## src/rtl/fetch_pc_gen_if.sv

```systemverilog
`default_nettype none
// ============================================================================
// Module   : fetch_pc_gen_if
// Brief    : Handshake and bus signals between the fetch PC generator, the
//            instruction memory, the predecoder and the instruction queue.
// Revision : 1.0 - initial release
// ============================================================================
interface fetch_pc_gen_if;
    logic        mispredict;
    logic [31:0] mispredict_target;
    logic        bp_valid;
    logic [31:0] bp_target;
    logic        iq_full;
    logic        imem_resp;
    logic [31:0] imem_rdata;
    logic [31:0] imem_addr;
    logic [3:0]  imem_rmask;
    logic [31:0] instruction;
    logic [31:0] pc_late;
    logic        iq_push;
    logic [15:0] drop_count;

    // Fetch unit side
    modport master (
        input  mispredict, mispredict_target, bp_valid, bp_target,
               iq_full, imem_resp, imem_rdata,
        output imem_addr, imem_rmask, instruction, pc_late, iq_push,
               drop_count
    );

    // Environment side (memory, predecoder, queue, backend)
    modport slave (
        output mispredict, mispredict_target, bp_valid, bp_target,
               iq_full, imem_resp, imem_rdata,
        input  imem_addr, imem_rmask, instruction, pc_late, iq_push,
               drop_count
    );
endinterface
`default_nettype wire

```

## src/rtl/fetch_pc_gen.sv

```systemverilog
`default_nettype none
// ============================================================================
// Module   : fetch_pc_gen
// Brief    : Fetch PC generator. Issues one instruction-memory request at a
//            time, forwards the response to the queue in the same cycle, and
//            discards responses made stale by a backend mispredict.
// Revision : 1.0 - initial release
// ============================================================================
module fetch_pc_gen #(
    parameter logic [31:0] RESET_PC = 32'h1eceb000
) (
    input  wire            clk,
    input  wire            rst,
    fetch_pc_gen_if.master bus
);

    // ISSUE: no request outstanding. WAIT: request outstanding, response
    // wanted. DROP: request outstanding, response to be discarded.
    localparam logic [1:0] S_ISSUE = 2'd0;
    localparam logic [1:0] S_WAIT  = 2'd1;
    localparam logic [1:0] S_DROP  = 2'd2;

    localparam logic [15:0] C_DROP_MAX = 16'hffff;

    logic [1:0]  r_state;
    logic [31:0] r_pc;
    logic [15:0] r_drop_count;

    logic [1:0]  w_state_nxt;
    logic [31:0] w_pc_nxt;
    logic [15:0] w_drop_nxt;
    logic        w_drop_inc;
    logic        w_req;
    logic        w_push;

    // State register; reset abandons any outstanding request.
    always_ff @(posedge clk or posedge rst) begin
        if (rst) begin
            r_state <= S_ISSUE;
        end else begin
            r_state <= w_state_nxt;
        end
    end

    // Next state, next PC and request/push decode; mispredict always wins
    // over the predecode redirect, which wins over sequential fetch.
    always_comb begin
        w_state_nxt = r_state;
        w_pc_nxt    = r_pc;
        w_drop_inc  = 1'b0;
        w_req       = 1'b0;
        w_push      = 1'b0;
        case (r_state)
            S_ISSUE: begin
                if (bus.mispredict) begin
                    w_pc_nxt = bus.mispredict_target;
                end else if (!bus.iq_full) begin
                    w_req       = 1'b1;
                    w_state_nxt = S_WAIT;
                end
            end
            S_WAIT: begin
                if (bus.imem_resp) begin
                    w_state_nxt = S_ISSUE;
                    if (bus.mispredict) begin
                        w_pc_nxt   = bus.mispredict_target;
                        w_drop_inc = 1'b1;
                    end else begin
                        w_push   = 1'b1;
                        w_pc_nxt = bus.bp_valid ? bus.bp_target : (r_pc + 32'd4);
                    end
                end else if (bus.mispredict) begin
                    w_pc_nxt    = bus.mispredict_target;
                    w_state_nxt = S_DROP;
                end
            end
            S_DROP: begin
                if (bus.imem_resp) begin
                    w_drop_inc  = 1'b1;
                    w_state_nxt = S_ISSUE;
                end
                if (bus.mispredict) begin
                    w_pc_nxt = bus.mispredict_target;
                end
            end
            default: begin
                w_state_nxt = S_ISSUE;
            end
        endcase
    end

    // Saturating count of discarded responses.
    always_comb begin
        w_drop_nxt = r_drop_count;
        if (w_drop_inc && (r_drop_count != C_DROP_MAX)) begin
            w_drop_nxt = r_drop_count + 16'd1;
        end
    end

    // PC and drop counter registers.
    always_ff @(posedge clk or posedge rst) begin
        if (rst) begin
            r_pc         <= RESET_PC;
            r_drop_count <= 16'd0;
        end else begin
            r_pc         <= w_pc_nxt;
            r_drop_count <= w_drop_nxt;
        end
    end

    // Outputs: request and push are gated by rst so nothing leaks out while
    // reset is held; instruction reads as zero when not pushing so the
    // predecoder never sees a branch opcode.
    always_comb begin
        bus.imem_addr   = r_pc;
        bus.pc_late     = r_pc;
        bus.imem_rmask  = (w_req && !rst) ? 4'hf : 4'h0;
        bus.iq_push     = w_push && !rst;
        bus.instruction = (w_push && !rst) ? bus.imem_rdata : 32'h0;
        bus.drop_count  = r_drop_count;
    end

endmodule
`default_nettype wire

```

## src/flat_wrapper.sv

```systemverilog
// flat-port wrapper written by rule: the top's interface ports become plain ports
module fetch_pc_gen_flat 
#(
    parameter logic [31:0] RESET_PC = 32'h1eceb000
)
  (clk, rst, bus_mispredict, bus_mispredict_target, bus_bp_valid, bus_bp_target, bus_iq_full, bus_imem_resp, bus_imem_rdata, bus_imem_addr, bus_imem_rmask, bus_instruction, bus_pc_late, bus_iq_push, bus_drop_count);
  fetch_pc_gen_if bus_i ();
  input  wire clk;
  input  wire rst;
  input wire logic [$bits(bus_i.mispredict)-1:0] bus_mispredict;
  input wire logic [$bits(bus_i.mispredict_target)-1:0] bus_mispredict_target;
  input wire logic [$bits(bus_i.bp_valid)-1:0] bus_bp_valid;
  input wire logic [$bits(bus_i.bp_target)-1:0] bus_bp_target;
  input wire logic [$bits(bus_i.iq_full)-1:0] bus_iq_full;
  input wire logic [$bits(bus_i.imem_resp)-1:0] bus_imem_resp;
  input wire logic [$bits(bus_i.imem_rdata)-1:0] bus_imem_rdata;
  output wire logic [$bits(bus_i.imem_addr)-1:0] bus_imem_addr;
  output wire logic [$bits(bus_i.imem_rmask)-1:0] bus_imem_rmask;
  output wire logic [$bits(bus_i.instruction)-1:0] bus_instruction;
  output wire logic [$bits(bus_i.pc_late)-1:0] bus_pc_late;
  output wire logic [$bits(bus_i.iq_push)-1:0] bus_iq_push;
  output wire logic [$bits(bus_i.drop_count)-1:0] bus_drop_count;
  assign bus_i.mispredict = bus_mispredict;
  assign bus_i.mispredict_target = bus_mispredict_target;
  assign bus_i.bp_valid = bus_bp_valid;
  assign bus_i.bp_target = bus_bp_target;
  assign bus_i.iq_full = bus_iq_full;
  assign bus_i.imem_resp = bus_imem_resp;
  assign bus_i.imem_rdata = bus_imem_rdata;
  assign bus_imem_addr = bus_i.imem_addr;
  assign bus_imem_rmask = bus_i.imem_rmask;
  assign bus_instruction = bus_i.instruction;
  assign bus_pc_late = bus_i.pc_late;
  assign bus_iq_push = bus_i.iq_push;
  assign bus_drop_count = bus_i.drop_count;
  fetch_pc_gen #(.RESET_PC(RESET_PC)) u_core (.clk(clk), .rst(rst), .bus(bus_i));
endmodule
```

## config.mk

```make
export PLATFORM = ihp-sg13g2
export DESIGN_NAME = fetch_pc_gen_flat
export DESIGN_NICKNAME = d
export VERILOG_FILES = /design/src/rtl/fetch_pc_gen_if.sv /design/src/rtl/fetch_pc_gen.sv /design/src/flat_wrapper.sv
export SDC_FILE = /design/constraint.sdc
export NUM_CORES = 1
export LEC_CHECK = 0
export BUFFER_PORTS_ARGS = -buffer_cell sg13g2_buf_2
export CAP_MARGIN = 0
export CELL_PAD_IN_SITES_DETAIL_PLACEMENT = 0
export CELL_PAD_IN_SITES_GLOBAL_PLACEMENT = 1
export CORE_UTILIZATION = 32
export CTS_BUF_LIST = sg13g2_buf_8
export DETAILED_ROUTE_END_ITERATION = 7
export GPL_ROUTABILITY_DRIVEN = 0
export PLACE_DENSITY = 0.77
export SLEW_MARGIN = 20
export SYNTH_ARGS = -nofsm -noshare
export SYNTH_HDL_FRONTEND = slang
export SYNTH_SLANG_ARGS = --single-unit
```

## constraint.sdc

```tcl
create_clock -name clk -period 1.5 [get_ports clk]
set_clock_uncertainty 0.2 [all_clocks]
set_input_delay 0.3 -clock clk [delete_from_list [all_inputs] [get_ports clk]]
set_output_delay 0.3 -clock clk [all_outputs]
set_load 0.01 [all_outputs]
```

-- Word-level counts from Yosys, hierarchy flattened
Cells that the tools add are included.
W data, S select, Z words.
- input bits: 102
- flip-flop bits (word level): 50
- output and inout bits: 117
- word-level logic and storage cells: 43
- equal/unequal tests: 7
- reductions and logical operators: 8
- add/subtract/negate cells: 2
- multiplexer cells: 23
- operators with widths (kind ; count):
    $mux W32 ; 5
    $pmux W32 S2 ; 1
    $add A32 B3 Y32 const B ; 1
    $add A16 B1 Y16 const B ; 1
    $ne A16 B16 Y1 const B ; 1
    $mux W2 ; 5
    $mux W1 ; 9
    $ne A2 B2 Y1 const B ; 3
    $pmux W2 S3 ; 1
    $mux W4 ; 1
    $reduce_and A4 Y1 ; 1
    $logic_and A1 B1 Y1 ; 3
    $ne A3 B3 Y1 const B ; 1
    $eq A2 B1 Y1 const B ; 1
    $eq A2 B2 Y1 const B ; 1
    $logic_not A2 Y1 ; 1
    $pmux W1 S2 ; 1
    $reduce_bool A2 Y1 ; 1
    $reduce_or A2 Y1 ; 1
    $logic_not A1 Y1 ; 1

-- Depth between registers and ports, before layout
Gate-level depths: netlist of the first run.
- depth after elaboration: 5
- depth in mapped cells: 9
- depth with buffers taken out: 6

-- Worst setup path after synthesis of the first run
Ideal clock, no wire load.
- kind: input -> output
- start: input port bus_mispredict
- end: output port bus_instruction[22]
- cell stages on the path: 6
- path buffers: 2
- data arrival time: 1.104 ns
- slack: -0.104 ns
- path through: buf_2 > nor2_1 > nand2_1 > nor2_1 > buf_2 > and2_1
- cells in the longest elaborated chain, start to end: 5
- RTL lines (element ; RTL line ; text):
    start, declared ; flat_wrapper.sv:10 ; input wire logic [$bits(bus_i.mispredict)-1:0] bus_mispredict;
    $mux W1 ; fetch_pc_gen.sv:65 ; if (bus.mispredict) begin
    $mux W1 ; fetch_pc_gen.sv:63 ; if (bus.imem_resp) begin
    $mux W1 ; fetch_pc_gen.sv:53 ; case (r_state)
    $logic_and A1 B1 Y1 ; - ;
    net bus_iq_push ; flat_wrapper.sv:21 ; output wire logic [$bits(bus_i.iq_push)-1:0] bus_iq_push;
    $mux W32 ; fetch_pc_gen.sv:119 ; bus.instruction = (w_push && !rst) ? bus.imem_rdata : 32'h0;
    end, declared ; flat_wrapper.sv:19 ; output wire logic [$bits(bus_i.instruction)-1:0] bus_instruction;
The timed path passes the listed nets, and every way through them passes these cells.

-- Worst setup path after layout of the first run
- start: register u_core.r_pc[7], in the netlist u_core.bus.imem_addr[7]
- end: register u_core.r_pc[20], in the netlist u_core.bus.imem_addr[20]
- cells in the longest elaborated chain, start to end: 5
- RTL lines (element ; RTL line ; text):
    start, declared ; fetch_pc_gen.sv:26 ; logic [31:0] r_pc;
    start signal, assigned ; fetch_pc_gen.sv:106 ; r_pc <= w_pc_nxt;
    $add A32 B3 Y32 ; fetch_pc_gen.sv:70 ; w_pc_nxt = bus.bp_valid ? bus.bp_target : (r_pc + 32'd4);
    $mux W32 ; fetch_pc_gen.sv:70 ;
    $mux W32 ; fetch_pc_gen.sv:65 ;
    $mux W32 ; fetch_pc_gen.sv:63 ;
    $pmux W32 S2 ; fetch_pc_gen.sv:53 ;
Every way passes these cells.
A chain may end at the register's enable or synchronous reset.

==> flow_summary.toml, run 1 <==
[critical_path]
cp.arrival_ns = 1.38
crit_path_top_delay_cell = "dfrbpq_1"
required_ns = 1.37
crit_start = "u_core.bus.imem_addr[7]"
reg2reg_from = "u_core.bus.imem_addr[7]"
end_kind = "flip-flop"
r2r_cells = 10
crit_chain = "buf_2, nand4_1, buf_2, nor4_2, buf_2, buf_1, nand2_2, or3_1, o21ai_1, a21o_1"
crit_top_cell = "buf_2"
worstPathMaxFanout = 3
critical-path-max-stage-delay_ns = 0.19
worstSetupStartpointType = "flip-flop"
regToRegSetupSlack_ns = -0.02
rr_endpoint = "u_core.bus.imem_addr[20]"
path_class = "flip-flop to flip-flop"
crit_end = "u_core.bus.imem_addr[20]"

[final_layout]
final_cells = 840
area_growth_syn_to_layout_pct = 48.31
drive_gt1_share_pct = 36.43
fill_cells = 1304
n_antenna_cell = 0
finalInstanceArea_um2 = 10090
post-route-util_pct = 48.29
nNetsFinal = 938

[synth]
synthesis.area_um2 = 6802
synth_common_cells = "o21ai_1, buf_1, dfrbpq_1, and2_1, nand2_1"
synthDistinctLibCells = 33
synthFlopType = "dfrbpq_1"
synth_top_area_share_pct = 36.01
yosys_warnings = 1
avgSynthCellArea_um2 = 13.26
syn_inst = 513
synth_fp_nets = 615
synth_seq_cells = 50
synth_area_leader_cell = "dfrbpq_1"
yosysMostFrequentCell = "o21ai_1"
synth.yosys.seq_area_share_pct = 36.01
synth_area_leaders = "dfrbpq_1, o21ai_1, buf_1"

[sta]
drv_fanout = 0
slew_viol_final = 0
fin_hold_ws_ns = 0.08648
fin_crit_sh_pct = 101.3
max_slew_margin_pct = 89.47
timing.final.ws_setup_ns = -0.01951
fin_crit_ns = 1.520
setup_viol = 1
tns_ns = -0.01951
rsz0062_at_grt = "true"
worst-slew-pin-transition_ns = 0.2639
finalHoldViolations = 0
fmax_mhz = 658.1

[die]
initial_utilization_pct = 32.56
die_y_um = 180.8
num_io_pins = 219
tap_cells = 0
die_area_um2 = 32690
fp.coreArea_um2 = 20890
rows = 38
dieWidth_um = 180.8

[detailed_routing]
drc_errors = 0
vias_per_cell = 5.694
metal3_length_um = 11110
drtIter0Drc = 292
drt-pass1-iter-count = 4
routed-wl-metal4_um = 679
via_count = 4783
wirelength_um = 23570
drtAntennaViolNets = 0
wl_metal2_um = 11790
wl_per_cell_um = 28.06

[global_routing]
grt_use_total_pct = 9.173
grt_max_degree = 9
gr-total-overflow = 0
antenna_found_initial = 0
grt_pass1_wl_um = 34360
grt_pass1_vias = 4860

[power]
p_leak_nw = 733.9
power.density_nw_per_um2 = 395.0
finalPower_mw = 3.985
ir_drop_mv = 5.622

[hold_path]
hp-class = "flip-flop to flip-flop"

[place]
dpl.cell_count = 802
numPortBuffers = 218
place_area_um2 = 9350
pre_cts_ws_ns = -0.1159
dp_hpwl_um = 19470

[cts]
clock_latency_ns = 0.18
cts_max_path_buffers = 2
cts_hold_buf = 0
htree_levels = 3
cts-root-buf = "buf_8"
cts.sinks = 50
cts_made_buffers = 9
cts_tree = "done"
path_clk_slew_ns = 0.03

[flow_run]
cap_violations = 0

[status]
status = "finished, violations left"
violations = "negative setup slack"
cell families (layout without fill, tap and decap cells):
family / after synthesis / in the layout / synth area share, %
mux: 5 / 5 / 1.334
compound gates: 134 / 134 / 20.48
buf+inv: 95 / 422 / 10.27
flops: 50 / 50 / 36.01
xor+xnor: 13 / 13 / 2.774
simple gates: 216 / 216 / 29.13
layout by cell type, fill, tap and decap left out, types with 3 or more instances in the layout:
cell	n
nand2_2	4
nand3b_1	6
and4_1	6
buf_8	16
nand4_1	15
mux2_1	5
and2_1	39
nand2b_1	10
and2_2	4
nand3_1	21
nor2_1	30
xnor2_1	11
o21ai_1	59
nor2_2	6
nand2_1	36
inv_1	31
nor3_1	7
dfrbpq_1	41
a21oi_1	25
nor4_2	4
buf_4	5
nor2b_1	7
a21o_1	8
a22oi_1	20
dfrbpq_2	9
buf_16	3
nor3_2	6
buf_1	123
or2_1	4
a221oi_1	20
buf_2	243
flip-flops by register name, summed over array words and instances, names as in the netlist:
name / cells
u_core.r_state: 2
u_core.bus.drop_count: 16
u_core.bus.imem_addr: 32
power breakdown:
| group | switching, mW | internal [mW] | total [mW] |
|---|---|---|---|
| sequential | 0.0877 | 2.01 | 2.10 |
| combinational | 0.564 | 0.485 | 1.05 |
| clock | 0.378 | 0.455 | 0.833 |
| total | 1.03 | 2.95 | 3.98 |
worst min-delay path by stage:
stage                                        start                  endpoint  slack, ns  cells after the start
after global routing      u_core.bus.drop_count[7]  u_core.bus.drop_count[7]        0.1                      1
after global placement    u_core.bus.drop_count[7]  u_core.bus.drop_count[7]       0.08                      1
after CTS                 u_core.bus.drop_count[7]  u_core.bus.drop_count[7]       0.10                      1
final                     u_core.bus.drop_count[7]  u_core.bus.drop_count[7]       0.09                      1
after floorplan           u_core.bus.imem_addr[26]  u_core.bus.imem_addr[26]       0.08                      1
after detailed placement  u_core.bus.drop_count[7]  u_core.bus.drop_count[7]       0.09                      1
final cells by class:
cell class                      instances  area [µm²]  area share, %
Multi-Input combinational cell        368        3763          37.30
Timing Repair Buffer                  381        3471          34.41
Sequential cell                        50        2466          24.44
Clock buffer                            9       212.3          2.104
Inverter                               26       143.3          1.421
Clock inverter                          6       32.66         0.3237
timing repair:
item                                    in CTS  in global routing
resized for setup                           13                 41
endpoints found under the setup margin      41                 65
setup buffers                                7                 18
pin swaps                                   10                 53
metal layers:
layer,part of all wire [%],global-route usage (%),vias up
Metal4,2.9,0.1641,0
Metal2,50,21.69,2198
Metal3,47,15.50,122
Metal5,0,0,-
Metal1,-,-,2463
critical path, delay by kind of cell, from the launching register on:
kind,cells,cell delay (ns)
buffers and inverters,4,0.40
and+or+nand+nor,4,0.40
AOI/OAI and AO/OA,2,0.22
DFF,1,0.19
No activity file was read; power rests on OpenSTA's default activity.
==> run 2: changes to the inputs <==
CORE_UTILIZATION = 35   (was 32)
PLACE_DENSITY = 0.8   (was 0.77)
TNS_END_PERCENT = 20   (was not set)
clock period = 1.45 ns   (was 1.5 ns; I/O delays follow)
==> run 2 against run 1 <==
The run still ends with negative setup slack unresolved. Flip-flop and latch count unchanged. Global-route usage increased by 0.28 points. Die area decreased by 6.9%. Setup slack worse by 0.033 ns. First-iteration DRC count rose by 1.0%. Non-clock buffer count grew 14. Sequential share of layout area down 0.23 points. Via count down 1.4%. Total power up 3.1%. Critical endpoint is now u_core.bus.imem_addr[23]. Largest cell class unchanged. Largest power group unchanged.
==> flow_summary.toml, run 2 (synthesis results as in run 1) <==
[die]
dieWidth_um = 174.4
rows = 36
initial_utilization_pct = 36.03
tap_cells = 0
fp.coreArea_um2 = 18880
die_y_um = 174.4
die_area_um2 = 30420
num_io_pins = 219

[hold_path]
holdPathStages = 1
min_from = "u_core.bus.drop_count[13]"
holdPathEnd = "u_core.bus.drop_count[13]"
hp-class = "flip-flop to flip-flop"

[cts]
cts_made_buffers = 9
path_clk_slew_ns = 0.03
cts-root-buf = "buf_8"
cts.sinks = 50
cts_max_path_buffers = 2
htree_levels = 3
clock_latency_ns = 0.18
cts_tree = "done"

[final_layout]
finalInstanceArea_um2 = 10180
final_cells = 854
drive_gt1_share_pct = 36.07
fill_cells = 1129
nNetsFinal = 952
largest_register_ffs = 32
n_antenna_cell = 0
final_common_cell = "buf_2"
layout_common_cells = "buf_2, buf_1, o21ai_1"
area_growth_syn_to_layout_pct = 49.61

[place]
pre_cts_ws_ns = -0.1977
place_area_um2 = 9604
dpl.cell_count = 825
numPortBuffers = 218
dp_hpwl_um = 18910

[power]
p_clk_share_pct = 20.5
power.density_nw_per_um2 = 403.8
p_switching_mw = 1.039
p_seq_share_pct = 52.7
p_sw_share_pct = 25.29
comb_power_share_pct = 26.8
ir_drop_mv = 6.305
p_leak_nw = 607.7
internal_power_mw = 3.070
finalPower_mw = 4.109

[critical_path]
end_kind = "flip-flop"
required_ns = 1.31
cp.arrival_ns = 1.36
path_class = "flip-flop to flip-flop"
regToRegSetupSlack_ns = -0.05
worstPathMaxFanout = 6
r2r_cells = 9
reg2reg_from = "u_core.bus.imem_addr[15]"
worstSetupStartpointType = "flip-flop"
rr_endpoint = "u_core.bus.imem_addr[23]"

[sta]
finalHoldViolations = 0
max_slew_margin_pct = 89.15
fin_crit_sh_pct = 103.6
tns_ns = -0.2340
fmax_mhz = 665.6
timing.final.ws_setup_ns = -0.05230
setup_viol = 15
fin_crit_ns = 1.502
worst-slew-pin-transition_ns = 0.2720
drv_fanout = 0
rsz0062_at_grt = "true"
slew_viol_final = 0

[global_routing]
grt_pass1_wl_um = 32720
grt_pass1_vias = 4758
antenna_found_initial = 0
gr-total-overflow = 0
grt_use_total_pct = 9.452
grt_max_degree = 9

[detailed_routing]
wirelength_um = 22540
drtAntennaViolNets = 0
vias_per_cell = 5.525
wl_per_cell_um = 26.40
drt-pass1-iter-count = 6
via_count = 4718
drc_errors = 0
drtIter0Drc = 295

[flow_run]
cap_violations = 0

[status]
violations = "negative setup slack"
status = "finished, violations left"
-- run 2: cell count changes in the layout (fill, tap and decap cells not counted), moves of 2 or more --
cell / delta
buf_16: -3
buf_4: +4
buf_1: +8
nor4_1: +2
nor4_2: -2
buf_8: +6
-- run 2: metal layers --
layer | track usage (%) | vias to the layer above | routed length [µm]
Metal5 | 0 | - | 0
Metal4 | 0.1487 | 0 | 812
Metal3 | 16.16 | 106 | 10630
Metal2 | 22.13 | 2127 | 11100
Metal1 | - | 2485 | -
-- run 2: timing repair --
action,4_1_cts,5_1_grt
pin swaps,9,31
setup buffers,5,9
hold buffers,0,0
endpoints found under the hold margin,0,0
resized for setup,12,34
setup endpoints to repair,56,66
gates cloned,0,0
-- run 2: worst max-delay path, stage by stage, from the launching register on --
cell	delay (ns)
dfrbpq_1	0.17
nand3b_1	0.12
buf_4	0.10
buf_2	0.07
nor3_2	0.09
nand4_1	0.14
buf_4	0.13
o21ai_1	0.12
and4_1	0.17
o21ai_1	0.06
-- run 2: worst max-delay path by stage --
stage	to	depth (start not counted)	startpoint
3_5_place_dp	u_core.bus.imem_addr[19]	8	bus_mispredict
3_3_place_gp	u_core.bus.imem_addr[11]	8	bus_mispredict
6_report	u_core.bus.imem_addr[23]	9	u_core.bus.imem_addr[15]
5_1_grt	u_core.bus.imem_addr[28]	8	u_core.bus.imem_addr[7]
2_1_floorplan	u_core.bus.imem_addr[23]	9	u_core.bus.imem_addr[3]
4_1_cts	u_core.bus.imem_addr[30]	8	u_core.bus.imem_addr[16]
-- run 2: power groups by stage --
stage	Sequential, mW	Combinational [mW]	Clock [mW]
6_report	2.16	1.10	0.844
5_1_grt	2.18	1.20	0.919
3_3_place_gp	2.17	1.06	0
2_1_floorplan	2.22	0.471	0
3_5_place_dp	2.18	1.07	0
4_1_cts	2.16	1.09	0.859
-- run 2: cell type report --
cell class / count / area, µm² / share of cell area, %
Multi-Input combinational cell: 368 / 3739 / 36.74
Timing Repair Buffer: 395 / 3583 / 35.21
Sequential cell: 50 / 2464 / 24.21
Clock buffer: 9 / 212.3 / 2.086
Inverter: 26 / 145.2 / 1.426
Clock inverter: 6 / 32.66 / 0.3209
-- run 2: per-stage QoR --
stage / util [%] / hold WS (ns)
finish: 53.91 / 0.1160
floorplan: - / 0.08408
detailed placement: 50.87 / 0.1123
global route: 53.91 / 0.1293
global placement: 50.87 / 0.09373
CTS: 52.77 / 0.1022
==> run 3: changes to the inputs <==
==> constraint.sdc (replaced) <==
create_clock -name clk -period 1.45 [get_ports clk]
set_clock_uncertainty 0.2 [all_clocks]
set_input_delay 0.2175 -clock clk [delete_from_list [all_inputs] [get_ports clk]]
set_output_delay 0.2175 -clock clk [all_outputs]
set_load 0.01 [all_outputs]
==> run 3 against run 2 <==
Sequential power about the same. Sequential share of layout area rose by 0.13 points. Utilization fell by 0.36 points. Combinational power barely moved. Flip-flop and latch count is the same. Setup slack better by 0.012 ns. Die area did not move. The run still ends with negative setup slack unresolved. Total power rose by 0.31%. Global-route usage increased by 0.27 points. Clock-buffer cell count is the same. Largest power group unchanged. Design area decreased by 0.66%.
==> flow_summary.toml, run 3 (synthesis results as in run 1) <==
[die]
die_area_um2 = 30420
tap_cells = 0
fp.coreArea_um2 = 18880
dieWidth_um = 174.4
initial_utilization_pct = 36.03
num_io_pins = 219
rows = 36
die_y_um = 174.4

[power]
p_clk_share_pct = 20.5
internal_power_mw = 3.067
p_sw_share_pct = 25.58
comb_power_share_pct = 27.1
p_leak_nw = 607.1
power.density_nw_per_um2 = 407.7
ir_drop_mv = 4.258
p_switching_mw = 1.055
p_seq_share_pct = 52.5

[detailed_routing]
drc_errors = 0
drtIter0Drc = 221
wirelength_um = 23010
via_count = 4699
drtAntennaViolNets = 0
vias_per_cell = 5.548
wl_per_cell_um = 27.17
drt-pass1-iter-count = 4

[final_layout]
n_antenna_cell = 0
layout_common_cells = "buf_2, buf_1, o21ai_1"
nNetsFinal = 945
final_common_cell = "buf_2"
largest_register_ffs = 32
area_growth_syn_to_layout_pct = 48.63
finalInstanceArea_um2 = 10110
drive_gt1_share_pct = 36.25

[place]
place_area_um2 = 9435
numPortBuffers = 218
pre_cts_ws_ns = -0.06632
dp_hpwl_um = 19220

[sta]
timing.final.ws_setup_ns = -0.04043
rsz0062_at_grt = "true"
tns_ns = -0.1431
slew_viol_final = 0
fin_crit_ns = 1.490
fin_crit_sh_pct = 102.8
drv_fanout = 0
max_slew_margin_pct = 90.13
worst-slew-pin-transition_ns = 0.2476
fmax_mhz = 670.9
setup_viol = 8
finalHoldViolations = 0

[global_routing]
metal4_usage_pct = 0.2231
grt.busiest_layer = "Metal2"
grt_use_total_pct = 9.724
use_metal2_pct = 23.62
grt_pass1_vias = 4759
gr-total-overflow = 0
antenna_found_initial = 0
groute.layer.metal3.usage_pct = 15.92
grt_max_degree = 9
grt_pass1_wl_um = 33770

[flow_run]
cap_violations = 0

[critical_path]
crit_end = "u_core.bus.imem_addr[30]"
path_depth = 8
crit_start = "u_core.bus.imem_addr[15]"
critical-path-max-stage-delay_ns = 0.18
worstSetupStartpointType = "flip-flop"
cp_num_buf_inv = 2
worstPathMaxFanout = 3
required_ns = 1.29
cp_top_family = "simple AND/OR/NAND/NOR gates"
cp.arrival_ns = 1.33
crit_path_top_delay_cell = "dfrbpq_1"
rr_endpoint = "u_core.bus.imem_addr[30]"
path_class = "flip-flop to flip-flop"
regToRegSetupSlack_ns = -0.04
reg2reg_from = "u_core.bus.imem_addr[15]"
r2r_cells = 8
crit_chain = "nand3b_1, buf_4, or3_1, nor4_2, buf_1, a22oi_1, o21ai_1, nand3_1"
end_kind = "flip-flop"

[cts]
cts_tree = "done"
cts-root-buf = "buf_8"
cts.sinks = 50
cts_max_path_buffers = 2
path_clk_slew_ns = 0.03
htree_levels = 3
cts_made_buffers = 9
clock_latency_ns = 0.17
cts_hold_buf = 0

[status]
status = "finished, violations left"
violations = "negative setup slack"

[hold_path]
hp-class = "input pin to flip-flop"
-- run 3: cell type report --
cell class                 count  area, µm²
clock buffer                   9      212.3
clock inverter                 6      32.66
fill                        1153       8767
inverter                      26      147.0
multi-input combinational    368       3743
sequential                    50       2460
timing repair buffer         388       3514
-- run 3: worst min path at each step --
stage                                   start                       end  slack [ns]  depth (start not counted)
detailed placement   u_core.bus.drop_count[7]  u_core.bus.drop_count[7]         0.1                          1
global placement     u_core.bus.drop_count[7]  u_core.bus.drop_count[7]        0.08                          1
floorplan            u_core.bus.imem_addr[26]  u_core.bus.imem_addr[26]        0.08                          1
finish              bus_mispredict_target[10]  u_core.bus.imem_addr[10]        0.06                          3
CTS                 bus_mispredict_target[10]  u_core.bus.imem_addr[10]        0.05                          3
global route        bus_mispredict_target[10]  u_core.bus.imem_addr[10]        0.05                          3
-- run 3: power by group through the flow --
stage	Combinational, mW	Sequential (mW)	Clock, mW
2_1_floorplan	0.479	2.23	0
3_3_place_gp	1.05	2.17	0
3_5_place_dp	1.07	2.18	0
4_1_cts	1.08	2.16	0.857
5_1_grt	1.22	2.18	0.911
6_report	1.12	2.16	0.844
-- run 3: through the flow --
stage          hold slack, ns  power [mW]  std cells  util, %
5_1_grt               0.05338       4.307        847    53.56
3_5_place_dp          0.09897       3.244        804    49.98
3_3_place_gp          0.07961       3.222        804    49.98
6_report              0.06076       4.122        847    53.56
4_1_cts               0.04877       4.096        821    51.55
2_1_floorplan         0.08408       2.707        513        -
-- run 3: per-layer routing --
| layer | wire (µm) | up-vias |
|---|---|---|
| Metal3 | 10400 | 100 |
| Metal1 | - | 2475 |
| Metal2 | 11910 | 2124 |
| Metal4 | 690 | 0 |
| Metal5 | 0 | - |
-- run 3: tightest hold or removal path: stages --
cell	delay, ns
buf_2	0.06
a21oi_1	0.07
o21ai_1	0.05
-- run 3: timing repair --
item                       CTS  global route
cloned                       0             0
setup buffers                2            26
setup endpoints to repair   51            71
pin swaps                    4            32
gates resized for setup     12            32
